$ cat config.mk
export PLATFORM = asap7
export DESIGN_NAME = carrier_loop_filter
export DESIGN_NICKNAME = d
export VERILOG_FILES = /design/src/rtl/qam16_pkg.sv /design/src/rtl/lf_lock_det.sv /design/src/rtl/carrier_loop_filter.sv
export SDC_FILE = /design/constraint.sdc
export NUM_CORES = 1
export LEC_CHECK = 0
export BUFFER_PORTS_ARGS = -buffer_cell BUFx2_ASAP7_75t_R
export CAP_MARGIN = 5
export CORE_ASPECT_RATIO = 0.6
export CORE_MARGIN = 1
export CORE_UTILIZATION = 60
export CORNER = BC
export CTS_BUF_LIST = BUFx4_ASAP7_75t_R BUFx8_ASAP7_75t_R
export DETAILED_ROUTE_END_ITERATION = 10
export HOLD_SLACK_MARGIN = 15.0
export PLACE_DENSITY_LB_ADDON = 0.05
export SLEW_MARGIN = 20
export SYNTH_ARGS = -nofsm -noshare
export SYNTH_HDL_FRONTEND = slang
export SYNTH_SLANG_ARGS = --single-unit
$ cat constraint.sdc
# times in ps, capacitances in fF
create_clock -name clk -period 1017 [get_ports clk]
set_input_delay 254.25 -clock clk [delete_from_list [all_inputs] [get_ports clk]]
set_output_delay 254.25 -clock clk [all_outputs]
set_load 0.5 [all_outputs]
$ cat src/rtl/qam16_pkg.sv
// Shared definitions for the QAM16 carrier-recovery blocks: default widths,
// loop-filter FSM encoding and the symmetric saturation helper.
package qam16_pkg;

  localparam int unsigned PD_W_DEF  = 27;
  localparam int unsigned OUT_W_DEF = 32;

  // Working width of the saturation helper; every caller's sum must fit in it.
  localparam int unsigned SAT_W = 64;

  typedef enum logic [1:0] {
    StIdle = 2'd0,
    StAcc  = 2'd1,
    StUpd  = 2'd2
  } lf_state_e;

  // Clamp v to +/-(2^(w-1)-1). The range is symmetric so negating a clamped
  // value can never overflow downstream.
  function automatic logic signed [SAT_W-1:0] sat_sym(input logic signed [SAT_W-1:0] v,
                                                      input int unsigned              w);
    logic signed [SAT_W-1:0] lim;
    logic signed [SAT_W-1:0] res;
    lim = (64'sd1 <<< (w - 1)) - 64'sd1;
    res = v;
    if (v > lim) begin
      res = lim;
    end else if (v < -lim) begin
      res = -lim;
    end
    return res;
  endfunction

endpackage

$ cat src/rtl/lf_lock_det.sv
// Carrier lock detector: counts consecutive loop updates whose averaged error
// magnitude is under threshold and raises locked once enough have been seen.
module lf_lock_det
  import qam16_pkg::*;
#(
  parameter int unsigned PD_W     = PD_W_DEF,
  parameter int unsigned LOCK_THR = 64,
  parameter int unsigned LOCK_CNT = 4
) (
  input  logic                   clk,
  input  logic                   rst,
  input  logic                   clr,
  input  logic                   upd,
  input  logic signed [PD_W-1:0] err,
  output logic                   locked
);

  localparam int unsigned CNT_W = $clog2(LOCK_CNT + 1);

  logic [CNT_W-1:0] lock_cnt_q, lock_cnt_d;
  logic             locked_q, locked_d;
  logic [PD_W:0]    err_abs;
  logic             in_lock;

  // Magnitude carries one spare bit so the most negative error cannot wrap.
  always_comb begin
    err_abs = err[PD_W-1] ? -{err[PD_W-1], err} : {err[PD_W-1], err};
    in_lock = (err_abs < (PD_W + 1)'(LOCK_THR));
  end

  // Saturating in-lock run counter; one out-of-range update drops lock at once.
  always_comb begin
    lock_cnt_d = lock_cnt_q;
    locked_d   = locked_q;
    if (upd) begin
      if (in_lock) begin
        if (lock_cnt_q < CNT_W'(LOCK_CNT)) begin
          lock_cnt_d = lock_cnt_q + CNT_W'(1);
        end
        locked_d = (lock_cnt_d >= CNT_W'(LOCK_CNT));
      end else begin
        lock_cnt_d = '0;
        locked_d   = 1'b0;
      end
    end
  end

  // Lock state registers; clr behaves exactly like reset.
  always_ff @(posedge clk) begin
    if (!rst || clr) begin
      lock_cnt_q <= '0;
      locked_q   <= 1'b0;
    end else begin
      lock_cnt_q <= lock_cnt_d;
      locked_q   <= locked_d;
    end
  end

  assign locked = locked_q;

endmodule

$ cat src/rtl/carrier_loop_filter.sv
// PI loop filter for QAM16 carrier recovery. Integrates-and-dumps blocks of
// 2^DEC_LOG2 phase-error samples, then updates a saturating integrator and the
// NCO frequency word, and tracks carrier lock.
module carrier_loop_filter
  import qam16_pkg::*;
#(
  parameter int unsigned PD_W     = PD_W_DEF,
  parameter int unsigned OUT_W    = OUT_W_DEF,
  parameter int unsigned DEC_LOG2 = 3,
  parameter int unsigned K1_SH    = 4,
  parameter int unsigned K2_SH    = 10,
  parameter int unsigned LOCK_THR = 64,
  parameter int unsigned LOCK_CNT = 4
) (
  input  logic                    clk,
  input  logic                    rst,
  input  logic                    en,
  input  logic                    clr,
  input  logic signed [PD_W-1:0]  pd,
  input  logic                    pd_vld,
  output logic signed [OUT_W-1:0] freq,
  output logic                    freq_vld,
  output logic signed [PD_W-1:0]  err,
  output logic                    locked
);

  localparam int unsigned N     = 1 << DEC_LOG2;
  localparam int unsigned ACC_W = PD_W + DEC_LOG2;
  // Two guard bits over the wider operand: the PI sums can never wrap before saturation.
  localparam int unsigned SUM_W = ((OUT_W > PD_W) ? OUT_W : PD_W) + 2;
  localparam logic [DEC_LOG2-1:0] CNT_LAST = DEC_LOG2'(N - 1);

  lf_state_e               state_q, state_d;
  logic signed [ACC_W-1:0] acc_q, acc_d;
  logic [DEC_LOG2-1:0]     cnt_q, cnt_d;
  logic signed [OUT_W-1:0] integ_q, integ_d;
  logic signed [OUT_W-1:0] freq_q, freq_d;
  logic signed [PD_W-1:0]  err_q, err_d;
  logic                    freq_vld_q, freq_vld_d;
  logic                    upd;

  logic signed [ACC_W-1:0] pd_ext;
  logic signed [ACC_W-1:0] acc_sum;
  logic signed [PD_W-1:0]  acc_avg;
  logic signed [PD_W-1:0]  err_k1, err_k2;
  logic signed [SUM_W-1:0] integ_sum, freq_sum;
  logic signed [OUT_W-1:0] integ_n, freq_n;

  // Integrate-and-dump datapath; the accumulator is wide enough for a full block.
  always_comb begin
    pd_ext  = ACC_W'(pd);
    acc_sum = acc_q + pd_ext;
    acc_avg = PD_W'(acc_sum >>> DEC_LOG2);
  end

  // PI arithmetic on the latched block average; proportional path uses the new integrator.
  always_comb begin
    err_k1    = err_q >>> K1_SH;
    err_k2    = err_q >>> K2_SH;
    integ_sum = SUM_W'(integ_q) + SUM_W'(err_k2);
    integ_n   = OUT_W'(sat_sym(SAT_W'(integ_sum), OUT_W));
    freq_sum  = SUM_W'(integ_n) + SUM_W'(err_k1);
    freq_n    = OUT_W'(sat_sym(SAT_W'(freq_sum), OUT_W));
  end

  // Loop FSM: gather a block, spend one cycle updating, never drop a sample.
  always_comb begin
    state_d    = state_q;
    acc_d      = acc_q;
    cnt_d      = cnt_q;
    integ_d    = integ_q;
    freq_d     = freq_q;
    err_d      = err_q;
    freq_vld_d = 1'b0;
    upd        = 1'b0;
    unique case (state_q)
      StIdle: begin
        acc_d = '0;
        cnt_d = '0;
        if (en) begin
          state_d = StAcc;
        end
      end
      StAcc: begin
        if (!en) begin
          // Partial block is thrown away.
          state_d = StIdle;
          acc_d   = '0;
          cnt_d   = '0;
        end else if (pd_vld) begin
          if (cnt_q == CNT_LAST) begin
            err_d   = acc_avg;
            acc_d   = '0;
            cnt_d   = '0;
            state_d = StUpd;
          end else begin
            acc_d = acc_sum;
            cnt_d = cnt_q + DEC_LOG2'(1);
          end
        end
      end
      StUpd: begin
        upd        = 1'b1;
        integ_d    = integ_n;
        freq_d     = freq_n;
        freq_vld_d = 1'b1;
        if (!en) begin
          state_d = StIdle;
          acc_d   = '0;
          cnt_d   = '0;
        end else begin
          // A sample arriving now opens the next block.
          state_d = StAcc;
          acc_d   = pd_vld ? pd_ext : '0;
          cnt_d   = pd_vld ? DEC_LOG2'(1) : '0;
        end
      end
      default: begin
        state_d = StIdle;
        acc_d   = '0;
        cnt_d   = '0;
      end
    endcase
  end

  // State registers; clr restarts acquisition with the same state as reset.
  always_ff @(posedge clk) begin
    if (!rst || clr) begin
      state_q    <= StIdle;
      acc_q      <= '0;
      cnt_q      <= '0;
      integ_q    <= '0;
      freq_q     <= '0;
      err_q      <= '0;
      freq_vld_q <= 1'b0;
    end else begin
      state_q    <= state_d;
      acc_q      <= acc_d;
      cnt_q      <= cnt_d;
      integ_q    <= integ_d;
      freq_q     <= freq_d;
      err_q      <= err_d;
      freq_vld_q <= freq_vld_d;
    end
  end

  lf_lock_det #(
    .PD_W     (PD_W),
    .LOCK_THR (LOCK_THR),
    .LOCK_CNT (LOCK_CNT)
  ) u_lock_det (
    .clk    (clk),
    .rst    (rst),
    .clr    (clr),
    .upd    (upd),
    .err    (err_q),
    .locked (locked)
  );

  assign freq     = freq_q;
  assign freq_vld = freq_vld_q;
  assign err      = err_q;

endmodule

==> flow_results.org, run 1 <==
** Synth
- When the netlist entered floorplanning its net count stood at 1851.
- After synthesis the netlist holds a flip-flop and latch count of 130.
- For this run, the number of Yosys warnings is 1.
- The synthesized netlist contains 49 unique library cells.
- Share of flip-flops with an asynchronous set or reset after synthesis :: 0
- Main area contributors after synthesis :: DFFHQNx1_ASAP7_75t_R 18%, XNOR2x2_ASAP7_75t_R 9.1%, OA211x2_ASAP7_75t_R 7.1%
- By area, the combinational part of the netlist is dominated by compound AO/OA/AOI/OAI gates.
- The cell area that synthesis handed to floorplanning was 215 um^2.
- Most frequently used flop master after synthesis :: DFFHQNx1_ASAP7_75t_R
- Fraction of the mapped netlist area in simple logic gates :: 0.253
- Post-synthesis compound-gate area fraction :: 0.325
- Area share of xor/xnor cells in the synthesized design :: 0.130
- A synthesized cell averages 0.118 um^2.
- Proportion of netlist area held by the largest area contributor :: 0.177
- Largest area contributor in the synthesized netlist :: DFFHQNx1_ASAP7_75t_R
- Adder and majority gate portion of the synthesized area :: 0.0301
- The share of the Yosys chip area taken by registers is 0.177.
- Synthesis produced a netlist whose cell count is 1815.

** Clock tree
- The number of gates resized after CTS was 0.
- CTS placed an instance of BUFx8_ASAP7_75t_R at the clock tree root.
- Clock latency reported for the late side of the worst-skew pair :: 54 ps
- Clock buffer depth :: 2
- H-tree depth :: 4
- Clock-pin slew was measured on the worst setup and hold paths at between 10 and 15 ps.
- After clock tree synthesis, the setup repair step added 0 buffers.
- The clock net in this run drives a total of 130 sinks.
- TritonCTS built the clock tree.
- CTS buffer count :: 17
- Number of hold buffers added after cts :: 0

** Final layout
- Area of the multi-input gates :: about 160 um^2
- At the end of the flow, the number of nets in the layout was between 1500 and 2000.
- Antenna diode instance count :: 0
- From synthesis to final layout, the design area changed by 2.41%.
- For this run, the share of the core covered by cells in the final layout is 0.630.
- The library cells used most frequently in the layout, excluding fill and tap cells, are 166 x INVx1_ASAP7_75t_R, 166 x AO21x1_ASAP7_75t_R, 130 x OA211x2_ASAP7_75t_R.
- Number of fill cells :: between 1500 and 2000
- In the final layout, flip-flops and latches occupy 37.9 um^2.
- Share of layout cells above drive strength 1 :: 0.431

** Drt
- For this run, design rule violations remaining after detail routing come to 0.
- The routed layout has about 18000 vias.
- Dividing the detail-routed via count by the number of cells gives 9.38.
- For this block, the initial DRC count from the detailed router was 607.
- Pre-Repair DR Iteration Count :: 4
- Total detailed-routing wirelength :: 5.76 mm
- The count of nets left with antenna violations once routing finished came out at 0.
- Detail-routed net length per standard cell :: 2.99 um

** Critical path
- The worst setup path is of the flip-flop to flip-flop kind.
- Origin of the critical flop-to-flop path :: err[26]
- The worst setup path is launched from a flip-flop.
- Slowest CP cell :: DFFHQNx2_ASAP7_75t_R
- For the worst setup path, the data arrival time is between 900 and 1000 ps.
- Reg-to-reg setup timing slack :: 77 ps
- Worst Path Max Fanout :: 55
- Worst stage delay on the critical path :: 78 ps
- The worst setup path is captured at a flip-flop.
- Reg-to-reg endpoint :: freq[1]
- For the worst flop-to-flop path, the logic depth is 28.
- At the worst endpoint, the required time is 1055 ps.
- By instance count, the cell type seen most on the critical path is OR2x2_ASAP7_75t_R.

** Floorplan
- The core region is 349 um^2.
- The initial utilization of the core area, before any placement, comes to 0.616.
- In this run the horizontal extent of the chip is 26.4 um.
- Die footprint :: 440 um^2
- Row generation in the floorplan step produced 53 rows.
- Die Y-Extent :: approximately 17 um
- 93 I/O pins were placed.

** Timing
- Time the final worst path needs with I/O delays and setup :: ~940 ps
- On the final layout, the worst clock skew is 6.90 ps.
- Setup violations remaining at the end of the flow were counted as 0.
- In the finished design, the share of the clock period the worst path needs comes to 0.925.
- The count of final max-slew check failures is 0.
- Slew at the pin closest to its max-slew limit :: 224 ps
- Total negative slack :: 0 ps
- Setup slack closes at around 77 ps.
- Top achievable clock speed :: 1060 MHz
- Unrepaired setup endpoints after global routing :: no
- Headroom to the max-slew limit :: 0.299
- Total count of hold-check failures in the final report :: 0

** Global routing
- The via count of the first global-routing pass was 14851.
- Residual overflow from global routing :: 0
- Global-route wire length before repair :: 8.45 mm
- Entering global routing, the biggest net connects 87 pins.
- Global router's overall resource usage :: 0.153

** Place
- Prior to clock tree synthesis, the placed netlist has a worst setup slack of a little under 100 ps.
- The HPWL after detailed placement is 4.38 mm.
- At the end of routability-driven placement, the weighted congestion stood at 0.647.
- Quantity of I/O buffers inserted on ports :: 92

** Min path
- In this run the most critical hold path is launched from freq[27].
- The worst hold path passes through 2 cells.
- The path with the worst hold slack has its endpoint at freq[27].
- The worst hold path belongs to the class flip-flop to flip-flop.

** Power and ir drop
- Leakage power :: ~170 nW
- For this design the ratio of total power to cell area is 1860 nW/um^2.
- Across the VDD grid, the largest voltage drop is 0.000878 V.
- Design Power :: about 410 uW

** Job
- Max capacitance violation total :: 0

** Outcome
- The run finished with clean final reports.
[critical path: cells and delay by family (launching register included)]
family                   cells  cell delay [ps]
adder cells (fa/ha/maj)      2               98
flip-flops                   1               78
buffers and inverters        1               34
AO/OA/AOI/OAI               12              308
AND/OR/NAND/NOR             13              373
[Yosys cell counts (12+ instances only)]
cell and number:
OAI21x1_ASAP7_75t_R 26, INVx1_ASAP7_75t_R 166, OA211x2_ASAP7_75t_R 130, AO32x1_ASAP7_75t_R 20, AO211x2_ASAP7_75t_R 12, AND5x1_ASAP7_75t_R 12, NAND2x1_ASAP7_75t_R 114, AND2x2_ASAP7_75t_R 114
AO221x1_ASAP7_75t_R 42, AND3x1_ASAP7_75t_R 67, OR4x1_ASAP7_75t_R 31, AO21x1_ASAP7_75t_R 166, OA22x2_ASAP7_75t_R 12, OR5x1_ASAP7_75t_R 15, XOR2x2_ASAP7_75t_R 45, AOI211x1_ASAP7_75t_R 17
OA21x2_ASAP7_75t_R 61, BUFx6f_ASAP7_75t_R 12, NOR2x1_ASAP7_75t_R 67, DFFHQNx1_ASAP7_75t_R 130, BUFx2_ASAP7_75t_R 112, OR3x1_ASAP7_75t_R 56, OA222x2_ASAP7_75t_R 26, AOI21x1_ASAP7_75t_R 30
XNOR2x2_ASAP7_75t_R 122, MAJx2_ASAP7_75t_R 43, OR2x2_ASAP7_75t_R 49, AND4x1_ASAP7_75t_R 32
[cell type report]
type                       instances  area share
multi-input combinational       1382       0.721
sequential                       130       0.173
timing repair buffer             106      0.0372
inverter                         167      0.0333
clock buffer                      18      0.0143
tap                              106      0.0141
clock inverter                    14     0.00776
[logic make-up (layout without fill, tap and decap cells)]
group	Yosys count	count (layout)
AO/OA/AOI/OAI	581	581
AND/OR/NAND/NOR	581	581
buffers and inverters	303	305
XOR/XNOR	173	173
flip-flops	130	130
adder cells (fa/ha/maj)	47	47
[routing by layer]
layer / vias up / track usage / wire (um) / part of all wire
M7: - / 0 / 0 / 0
M6: 0 / 0.00648 / 46 / 0.0080
M5: 23 / 0.0201 / 87 / 0.015
M4: 143 / 0.0798 / 1020 / 0.18
M3: 1686 / 0.247 / 2330 / 0.41
M2: 9682 / 0.402 / 2270 / 0.39
M1: 6509 / - / - / -
[registers in the layout, summed over array words and instances (netlist names)]
register               count
freq_vld                   1
u_lock_det.locked          1
u_lock_det.lock_cnt_q      2
integ_q                   32
acc_q                     30
cnt_q                      3
err                       27
state_q                    2
freq                      32
[how the worst max path moves through the flow]
| stage | start | to | slack (ps) | depth (start not counted) |
|---|---|---|---|---|
| after floorplan | err[26] | freq[20] | 203 | 34 |
| final | err[26] | freq[1] | 77 | 28 |
| after CTS | err[26] | freq[1] | 91 | 28 |
| after detailed placement | err[26] | freq[1] | 98 | 28 |
| after global placement | err[26] | freq[1] | 111 | 28 |
| after global routing | err[26] | freq[1] | 53 | 28 |
[power breakdown]
part	switching [mW]	total, mW	internal (mW)	leakage, nW
sequential	0.000832	0.194	0.193	21.5
clock	0.0936	0.182	0.0889	3.72
combinational	0.0164	0.0324	0.0158	144
total	0.111	0.409	0.298	169
[per-stage QoR]
step / cell area (um^2) / hold WS (ps) / instances
2_1_floorplan: 215 / 46.0 / 1815
3_3_place_gp: 214 / 47.1 / 1889
3_5_place_dp: 214 / 48.0 / 1889
4_1_cts: 219 / 48.1 / 1921
5_1_grt: 220 / 49.2 / 1923
6_report: 220 / 48.0 / 1923
Note: power is estimated with default switching activity, not from simulation.
==> run 2: changes to the inputs <==
--- a/config.mk
+++ b/config.mk
@@ -14,7 +14,7 @@
 export CTS_BUF_LIST = BUFx4_ASAP7_75t_R BUFx8_ASAP7_75t_R
 export DETAILED_ROUTE_END_ITERATION = 10
 export HOLD_SLACK_MARGIN = 15.0
-export PLACE_DENSITY_LB_ADDON = 0.05
+export PLACE_DENSITY = 0.81
 export SLEW_MARGIN = 20
 export SYNTH_ARGS = -nofsm -noshare
 export SYNTH_HDL_FRONTEND = slang
==> run 2 against run 1 <==
  * Clock power about the same
  * Wire length fell by 1.6%
  * Total power down 0.70%
  * Via count is 1.3% higher
  * Utilization is 0.25 points lower
  * Setup slack worse by 30 ps
  * Largest power group unchanged
  * Die area unchanged
  * First-iteration DRC count is 34% higher
  * Register-to-register slack worse by 30 ps
  * Global-route usage down 0.34 points
==> flow_results.org, run 2 (same netlist as run 1, synthesis figures left out) <==
** Global routing
- The total routing usage reported by global routing came to 0.149 (-0.00340).
- The via count of the first global-routing pass came to 15035 (+1.2%).
- Residual overflow from global routing :: 0 (unchanged)
- The largest net degree at the start of global routing is 68 (-22%).
- Global-route wire length before repair :: 8.39 mm (-0.75%)

** Drt
- The via-per-instance ratio is 9.54 (+1.6%).
- The number of remaining DRC errors was 0 (unchanged).
- Via total after detailed routing :: 18270 (+1.3%)
- The average detailed-routed wire length per instance was 2.96 um (-1.2%).
- The number of violations reported at the end of detailed-routing iteration 0 was 811 (+34%).
- The total iterations of the first detailed-routing run came to 5 (+1).
- Total detailed-routing wirelength :: 5.67 mm (-1.6%)
- Number of nets with antenna violations after routing :: 0 (unchanged)

** Floorplan
- Die Y-Extent :: 16.6 um (unchanged)
- The starting density of the core came to 0.616 (unchanged).
- The floorplan die width is 26.4 um (unchanged).
- The count of pins on the block boundary came to 93 (unchanged).
- Die footprint :: 440 um^2 (unchanged)
- The core outline area is 349 um^2 (unchanged).
- The number of core rows is 53 (unchanged).

** Critical path
- Data arrival time of the critical path :: 1008 ps (+30 ps)
- STA classifies the critical path startpoint as a flip-flop.
- Slowest CP cell :: OR2x2_ASAP7_75t_R
- R2R cell count :: 32 (+14%)
- The largest fanout on the critical path is 55 (unchanged).
- Nature of the critical path endpoint :: flip-flop
- Worst EP required :: 1054 ps (about the same)
- Worst stage delay on the critical path :: 70 ps (-9 ps)
- Kind of critical path :: flip-flop to flip-flop

** Final layout
- Most frequent cells in the layout :: 166 x INVx1_ASAP7_75t_R, 166 x AO21x1_ASAP7_75t_R, 130 x OA211x2_ASAP7_75t_R
- The number of nets in the final layout is 1833 (-0.38%).
- Area added between synthesis and finish :: 2.00%
- The layout filler cell count came to 1776 (-6.9%).
- Antenna diode instance count :: 0 (unchanged)
- The proportion of layout cells with a drive suffix above 1 was 0.429 (-0.00220).
- The post-layout instance area was 219 um^2 (-0.39%).
- The final standard cell utilization of the core came to 0.628 (-0.00247).
- Number of non-filler instances in the completed layout :: 1916 (-0.36%)

** Timing
- The pin slew with the least headroom to its limit is 216 ps (-8.57 ps).
- The setup skew after layout is 4.95 ps (-1.95 ps).
- The final setup slack of the worst path is 46.2 ps (-30.4 ps).
- The upper clock frequency limit was 1030 MHz (-3.1%).
- Unrepaired setup endpoints after global routing :: no
- The worst hold slack across all endpoints was 48.8 ps (+0.813 ps).
- Total count of hold-check failures in the final report :: 0 (unchanged)
- Total setup violations reported at the end of the flow :: 0 (unchanged)
- Total negative slack :: 0 ps (unchanged)
- Period utilization :: 0.955 (+0.0299)
- Number of max-slew violations in the final report :: 0 (unchanged)
- The worst slew slack as a fraction of its limit is 0.326 (+0.0268).
- The post-route minimum period was 971 ps (+30.4 ps).

** Place
- The final estimated routing congestion in global placement is 0.665 (+2.8%).
- The count of port buffers added during placement is 92 (unchanged).
- The area of placed instances is 214 um^2 (-0.18%).
- The worst setup slack after placement came to 78.4 ps (-20.0 ps).
- The instance count after placement with tap cells included is 1884 (-0.26%).
- HPWL Detailed :: 4.32 mm (-1.5%)

** Clock tree
- The later-pin clock latency in the skew report was 52 ps (-2 ps).
- Clock buffer depth :: 2 (unchanged)
- In this run the clock root is driven by a BUFx8_ASAP7_75t_R.
- The number of hold buffers added after cts was 0 (unchanged).
- Post-CTS setup-driven buffer insertion count :: 0 (unchanged)
- Clock sink count :: 130 (unchanged)
- The total CTS buffers came to 17 (unchanged).
- H-tree depth :: 4 (unchanged)
- The number of instances resized during post-cts repair was 0 (unchanged).
- Clock-pin slew on the worst setup and hold paths :: 13 ps (about the same)
- CTS tree :: done

** Min path
- The cell depth of the worst min-delay path is 2 (unchanged).
- The path class of the tightest hold or removal check is flip-flop to flip-flop.

** Job
- Max capacitance violation total :: 0 (unchanged)

** Power and ir drop
- Design Power :: 406 uW (-0.70%)
- The leakage power of the design came to 167 nW (-0.94%).
- The power per cell area was 1860 nW/um^2 (-0.31%).
- The peak ir drop on the vdd network was 0.000844 V (-3.8%).

** Outcome
- Status :: completed
-- run 2: cell types whose count changed in the layout (fill, tap and decap cells not counted), sizes merged --
cell,previous run,this run
BUF,124,117
-- run 2: final timing paths --
path / to / start / slack [ps]
hold / removal: freq[24] / freq[24] / 49
setup / recovery: freq[1] / err[26] / 46
hold reg to reg: freq[24] / freq[24] / 49
setup reg to reg: freq[1] / err[26] / 46
-- run 2: power breakdown --
group | internal, mW | total, mW | switching, mW | leakage [nW]
clock network | 0.0870 | 0.180 | 0.0926 | 3.65
logic | 0.0158 | 0.0323 | 0.0164 | 142
registers | 0.193 | 0.194 | 0.000878 | 21.5
-- run 2: cell type report --
cell class	count	area, um^2	share of cell area
flip-flops and latches	130	37.9	0.173
multi-input cells	1382	158	0.724
clock buffers	18	3.08	0.0141
repair buffers	99	7.38	0.0337
clock inverters	14	1.71	0.00779
inverters	167	7.32	0.0334
well taps	106	3.09	0.0141
-- run 2: metal layers --
layer	wire, um	global-route usage	vias to the layer above
M3	2320	0.243	1934
M6	17	0	0
M5	102	0.0216	20
M4	1170	0.0911	172
M7	0	0	-
M2	2060	0.381	9649
M1	-	-	6495
-- run 2: worst max-delay path: cells and delay by family, from the launching register on --
kind | cells | cell delay (ps)
DFF | 1 | 62
adders and majority gates | 2 | 100
buffers and inverters | 1 | 32
and+or+nand+nor | 13 | 376
AOI/OAI and AO/OA | 16 | 344
==> run 3: changes to the inputs <==
--- a/config.mk
+++ b/config.mk
@@ -8,12 +8,11 @@
 export BUFFER_PORTS_ARGS = -buffer_cell BUFx2_ASAP7_75t_R
 export CAP_MARGIN = 5
 export CORE_ASPECT_RATIO = 0.6
-export CORE_MARGIN = 1
+export CORE_MARGIN = 1.5
 export CORE_UTILIZATION = 60
 export CORNER = BC
 export CTS_BUF_LIST = BUFx4_ASAP7_75t_R BUFx8_ASAP7_75t_R
 export DETAILED_ROUTE_END_ITERATION = 10
-export HOLD_SLACK_MARGIN = 15.0
 export PLACE_DENSITY = 0.81
 export SLEW_MARGIN = 20
 export SYNTH_ARGS = -nofsm -noshare
==> run 3 against run 2 <==
  * Setup slack improved by 14 ps
  * Sequential share of layout area is essentially flat
  * Count of clock-buffer cells in the layout grew 1
  * Combinational power hardly changed
==> flow_results.org, run 3 (same netlist as run 1, synthesis figures left out) <==
** Timing
- Post-Route Hold Slack :: 48.6 ps (-0.231 ps)
- The upper clock frequency limit is 1040 MHz (+1.4%).
- Unrepaired setup endpoints after global routing :: no
- The final-layout setup total negative slack is 0 ps (unchanged).
- The hold violation total from the final report came to 0 (unchanged).
- The count of final max-slew check failures is 0 (unchanged).
- Total setup violations reported at the end of the flow :: 0 (unchanged)
- The worst slew slack as a fraction of its limit is 0.299 (-0.0270).
- The final period utilization is 0.941 (-0.0133).
- Slew at the pin closest to its max-slew limit :: 224 ps (+8.64 ps)
- Time the final worst path needs with I/O delays and setup :: 957 ps (-13.5 ps)
- The setup skew after layout was 5.02 ps (+0.0627 ps).

** Final layout
- Number of fill cells :: 1790 (+0.79%)
- In the layout the commonest cells are 166 x INVx1_ASAP7_75t_R, 166 x AO21x1_ASAP7_75t_R, 130 x OA211x2_ASAP7_75t_R.
- The proportion of layout cells with a drive suffix above 1 was 0.430 (+0.00126).
- The number of nets in the final layout is 1838 (+0.27%).
- Antenna diode instance count :: 0 (unchanged)
- Area added between synthesis and finish :: 1.98% (about the same)
- Final Core Density :: 0.628 (about the same)

** Power and ir drop
- Power density over the cells :: 1860 nW/um^2 (about the same)
- The clock share of power is 0.441 (about the same).
- The switching power as a share of total power is 0.259 (-0.0111).
- The share of power burned in combinational logic is 0.080 (about the same).
- Proportion of power drawn by flip-flops and latches :: 0.479 (about the same)
- The peak ir drop on the vdd network came to 0.00114 V (+35%).
- The switching component of the power is 105 uW (-4.1%).
- Int Pwr :: 301 uW (+1.5%)
- Leakage power :: 168 nW (+0.37%)

** Min path
- The path with the worst hold slack has its endpoint at freq[27].
- The startpoint identified for the worst hold timing path is freq[27].
- The path class of the tightest hold or removal check is flip-flop to flip-flop.
- The cell depth of the worst min-delay path came to 2 (unchanged).

** Clock tree
- The later-pin clock latency in the skew report was 53 ps (about the same).
- Clock buffer depth :: 2 (unchanged)
- The number of clock sinks seen by CTS is 130 (unchanged).
- The H-tree level count was 4 (unchanged).
- The post-CTS repair timing setup buffer count came to 0 (unchanged).
- Clock-pin slew on the worst setup and hold paths :: 13 ps (about the same)
- The total CTS buffers was 17 (unchanged).
- TritonCTS built the clock tree.
- Clock tree synthesis selected as its root buffer the cell BUFx8_ASAP7_75t_R.
- The number of hold buffers added after cts came to 0 (unchanged).
- The number of instances resized during post-cts repair came to 0 (unchanged).

** Critical path
- The worst register-to-register path ends at freq[1].
- The required time at the worst-slack endpoint is 1054 ps (about the same).
- Reg-to-reg setup timing slack :: 60 ps (+14 ps)
- The data arrival time of the worst path came to 994 ps (-13 ps).
- STA classifies the critical path startpoint as a flip-flop.
- The largest individual stage delay along the critical path comes from the cell DFFHQNx2_ASAP7_75t_R.
- The longest individual stage delay on the worst path was 71 ps (about the same).
- Cell with the most instances on the worst path :: OR2x2_ASAP7_75t_R
- In this design, the largest share of critical-path delay is due to simple AND/OR/NAND/NOR gates.
- Worst Path Max Fanout :: 55 (unchanged)
- Total buffers and inverters traversed by the critical path :: 2 (+1)
- The depth of the worst register-to-register path is 27 (-16%).
- Kind of critical path :: flip-flop to flip-flop
- The startpoint identified for the worst register-to-register timing path is err[26].
- STA classifies the critical path endpoint as a flip-flop.

** Drt
- Number of nets with antenna violations after routing :: 0 (unchanged)
- Vias per cell :: 9.49 (-0.45%)
- Residual DRC count :: 0 (unchanged)
- The number of violations reported at the end of detailed-routing iteration 0 came to 712 (-12%).
- The final routed wirelength across all metal layers came to 5.76 mm (+1.7%).
- Detail-routed net length per standard cell :: 3.00 um (+1.5%)
- Pre-Repair DR Iteration Count :: 5 (unchanged)
- Via total after detailed routing :: 18225 (-0.25%)

** Global routing
- The overall overflow remaining after global route is 0 (unchanged).
- The largest net degree at the start of global routing came to 75 (+10%).
- The via count of the first global-routing pass was 15297 (+1.7%).
- Global router's overall resource usage :: 0.139 (-0.0100)
- Global-route wire length before repair :: 8.53 mm (+1.6%)

** Job
- The count of max-cap constraint violations is 0 (unchanged).

** Floorplan
- Number of ports placed on the die boundary :: 93 (unchanged)
- Die footprint :: 484 um^2 (+10%)
- The die height is 17.6 um (+6.0%).
- Floorplan die width :: 27.4 um (+3.8%)
- Starting density of the core :: 0.616 (unchanged)
- Core Box Area :: 349 um^2 (unchanged)
- Number of placement rows :: 53 (unchanged)

** Place
- The post-DP HPWL was 4.42 mm (+2.2%).
- The count of port buffers added during placement came to 92 (unchanged).
- Final weighted congestion of routability-driven global placement :: 0.675 (+1.5%)

** Outcome
- Status :: completed
-- run 3: cell types whose count changed in the layout (fill, tap and decap cells not counted) --
cell and change:
BUFx3_ASAP7_75t_R +6, BUFx4_ASAP7_75t_R -1, BUFx6f_ASAP7_75t_R -1, BUFx8_ASAP7_75t_R +2, CKINVDCx5p33_ASAP7_75t_R -2, INVx2_ASAP7_75t_R +1
INVx3_ASAP7_75t_R -1, INVx4_ASAP7_75t_R +1, INVx6_ASAP7_75t_R -1
-- run 3: final cells by class --
| cell class | count | area [um^2] | area share |
|---|---|---|---|
| tap | 106 | 3.09 | 0.0141 |
| clock buffer | 19 | 3.32 | 0.0152 |
| inverter | 167 | 7.32 | 0.0335 |
| clock inverter | 12 | 1.02 | 0.00466 |
| sequential | 130 | 37.9 | 0.173 |
| timing repair buffer | 104 | 7.76 | 0.0355 |
| multi-input combinational | 1382 | 158 | 0.724 |
-- run 3: how the worst max path moves through the flow --
stage	from	endpoint	slack (ps)	depth (start not counted)
detailed placement	err[26]	freq[1]	91	27
CTS	err[26]	freq[1]	82	27
finish	err[26]	freq[1]	60	27
global placement	err[26]	freq[1]	105	27
floorplan	err[26]	freq[20]	203	34
global route	err[26]	freq[1]	42	27
-- run 3: power by group through the flow --
stage	registers (mW)	logic (mW)	clock network, mW
2_1_floorplan	0.201	0.0259	0
3_3_place_gp	0.201	0.0317	0
3_5_place_dp	0.201	0.0322	0
4_1_cts	0.195	0.0322	0.179
5_1_grt	0.194	0.0335	0.185
6_report	0.195	0.0326	0.179
-- run 3: worst min-delay path, stage by stage (launching register included) --
cell and delay [ps]:
DFFHQNx1_ASAP7_75t_R 38, OA22x2_ASAP7_75t_R 16, AOI21x1_ASAP7_75t_R 6
-- run 3: metrics by stage --
| step | setup WS [ps] | cell area (um^2) | cells | power [mW] |
|---|---|---|---|---|
| final | 59.7 | 219 | 1920 | 0.406 |
| after global routing | 41.7 | 219 | 1920 | 0.413 |
| after CTS | 81.9 | 219 | 1920 | 0.406 |
| after detailed placement | 90.6 | 214 | 1889 | 0.233 |
| after global placement | 105 | 214 | 1889 | 0.233 |
| after floorplan | 203 | 215 | 1815 | 0.227 |
-- run 3: routing by layer --
layer	vias to the layer above	wire (um)	part of all wire	global-route usage
M1	6499	-	-	-
M2	9610	2040	0.35	0.342
M3	1887	2340	0.41	0.233
M4	203	1230	0.21	0.0850
M5	24	129	0.022	0.0211
M6	2	24	0.0042	0.00301
M7	-	0	0	0
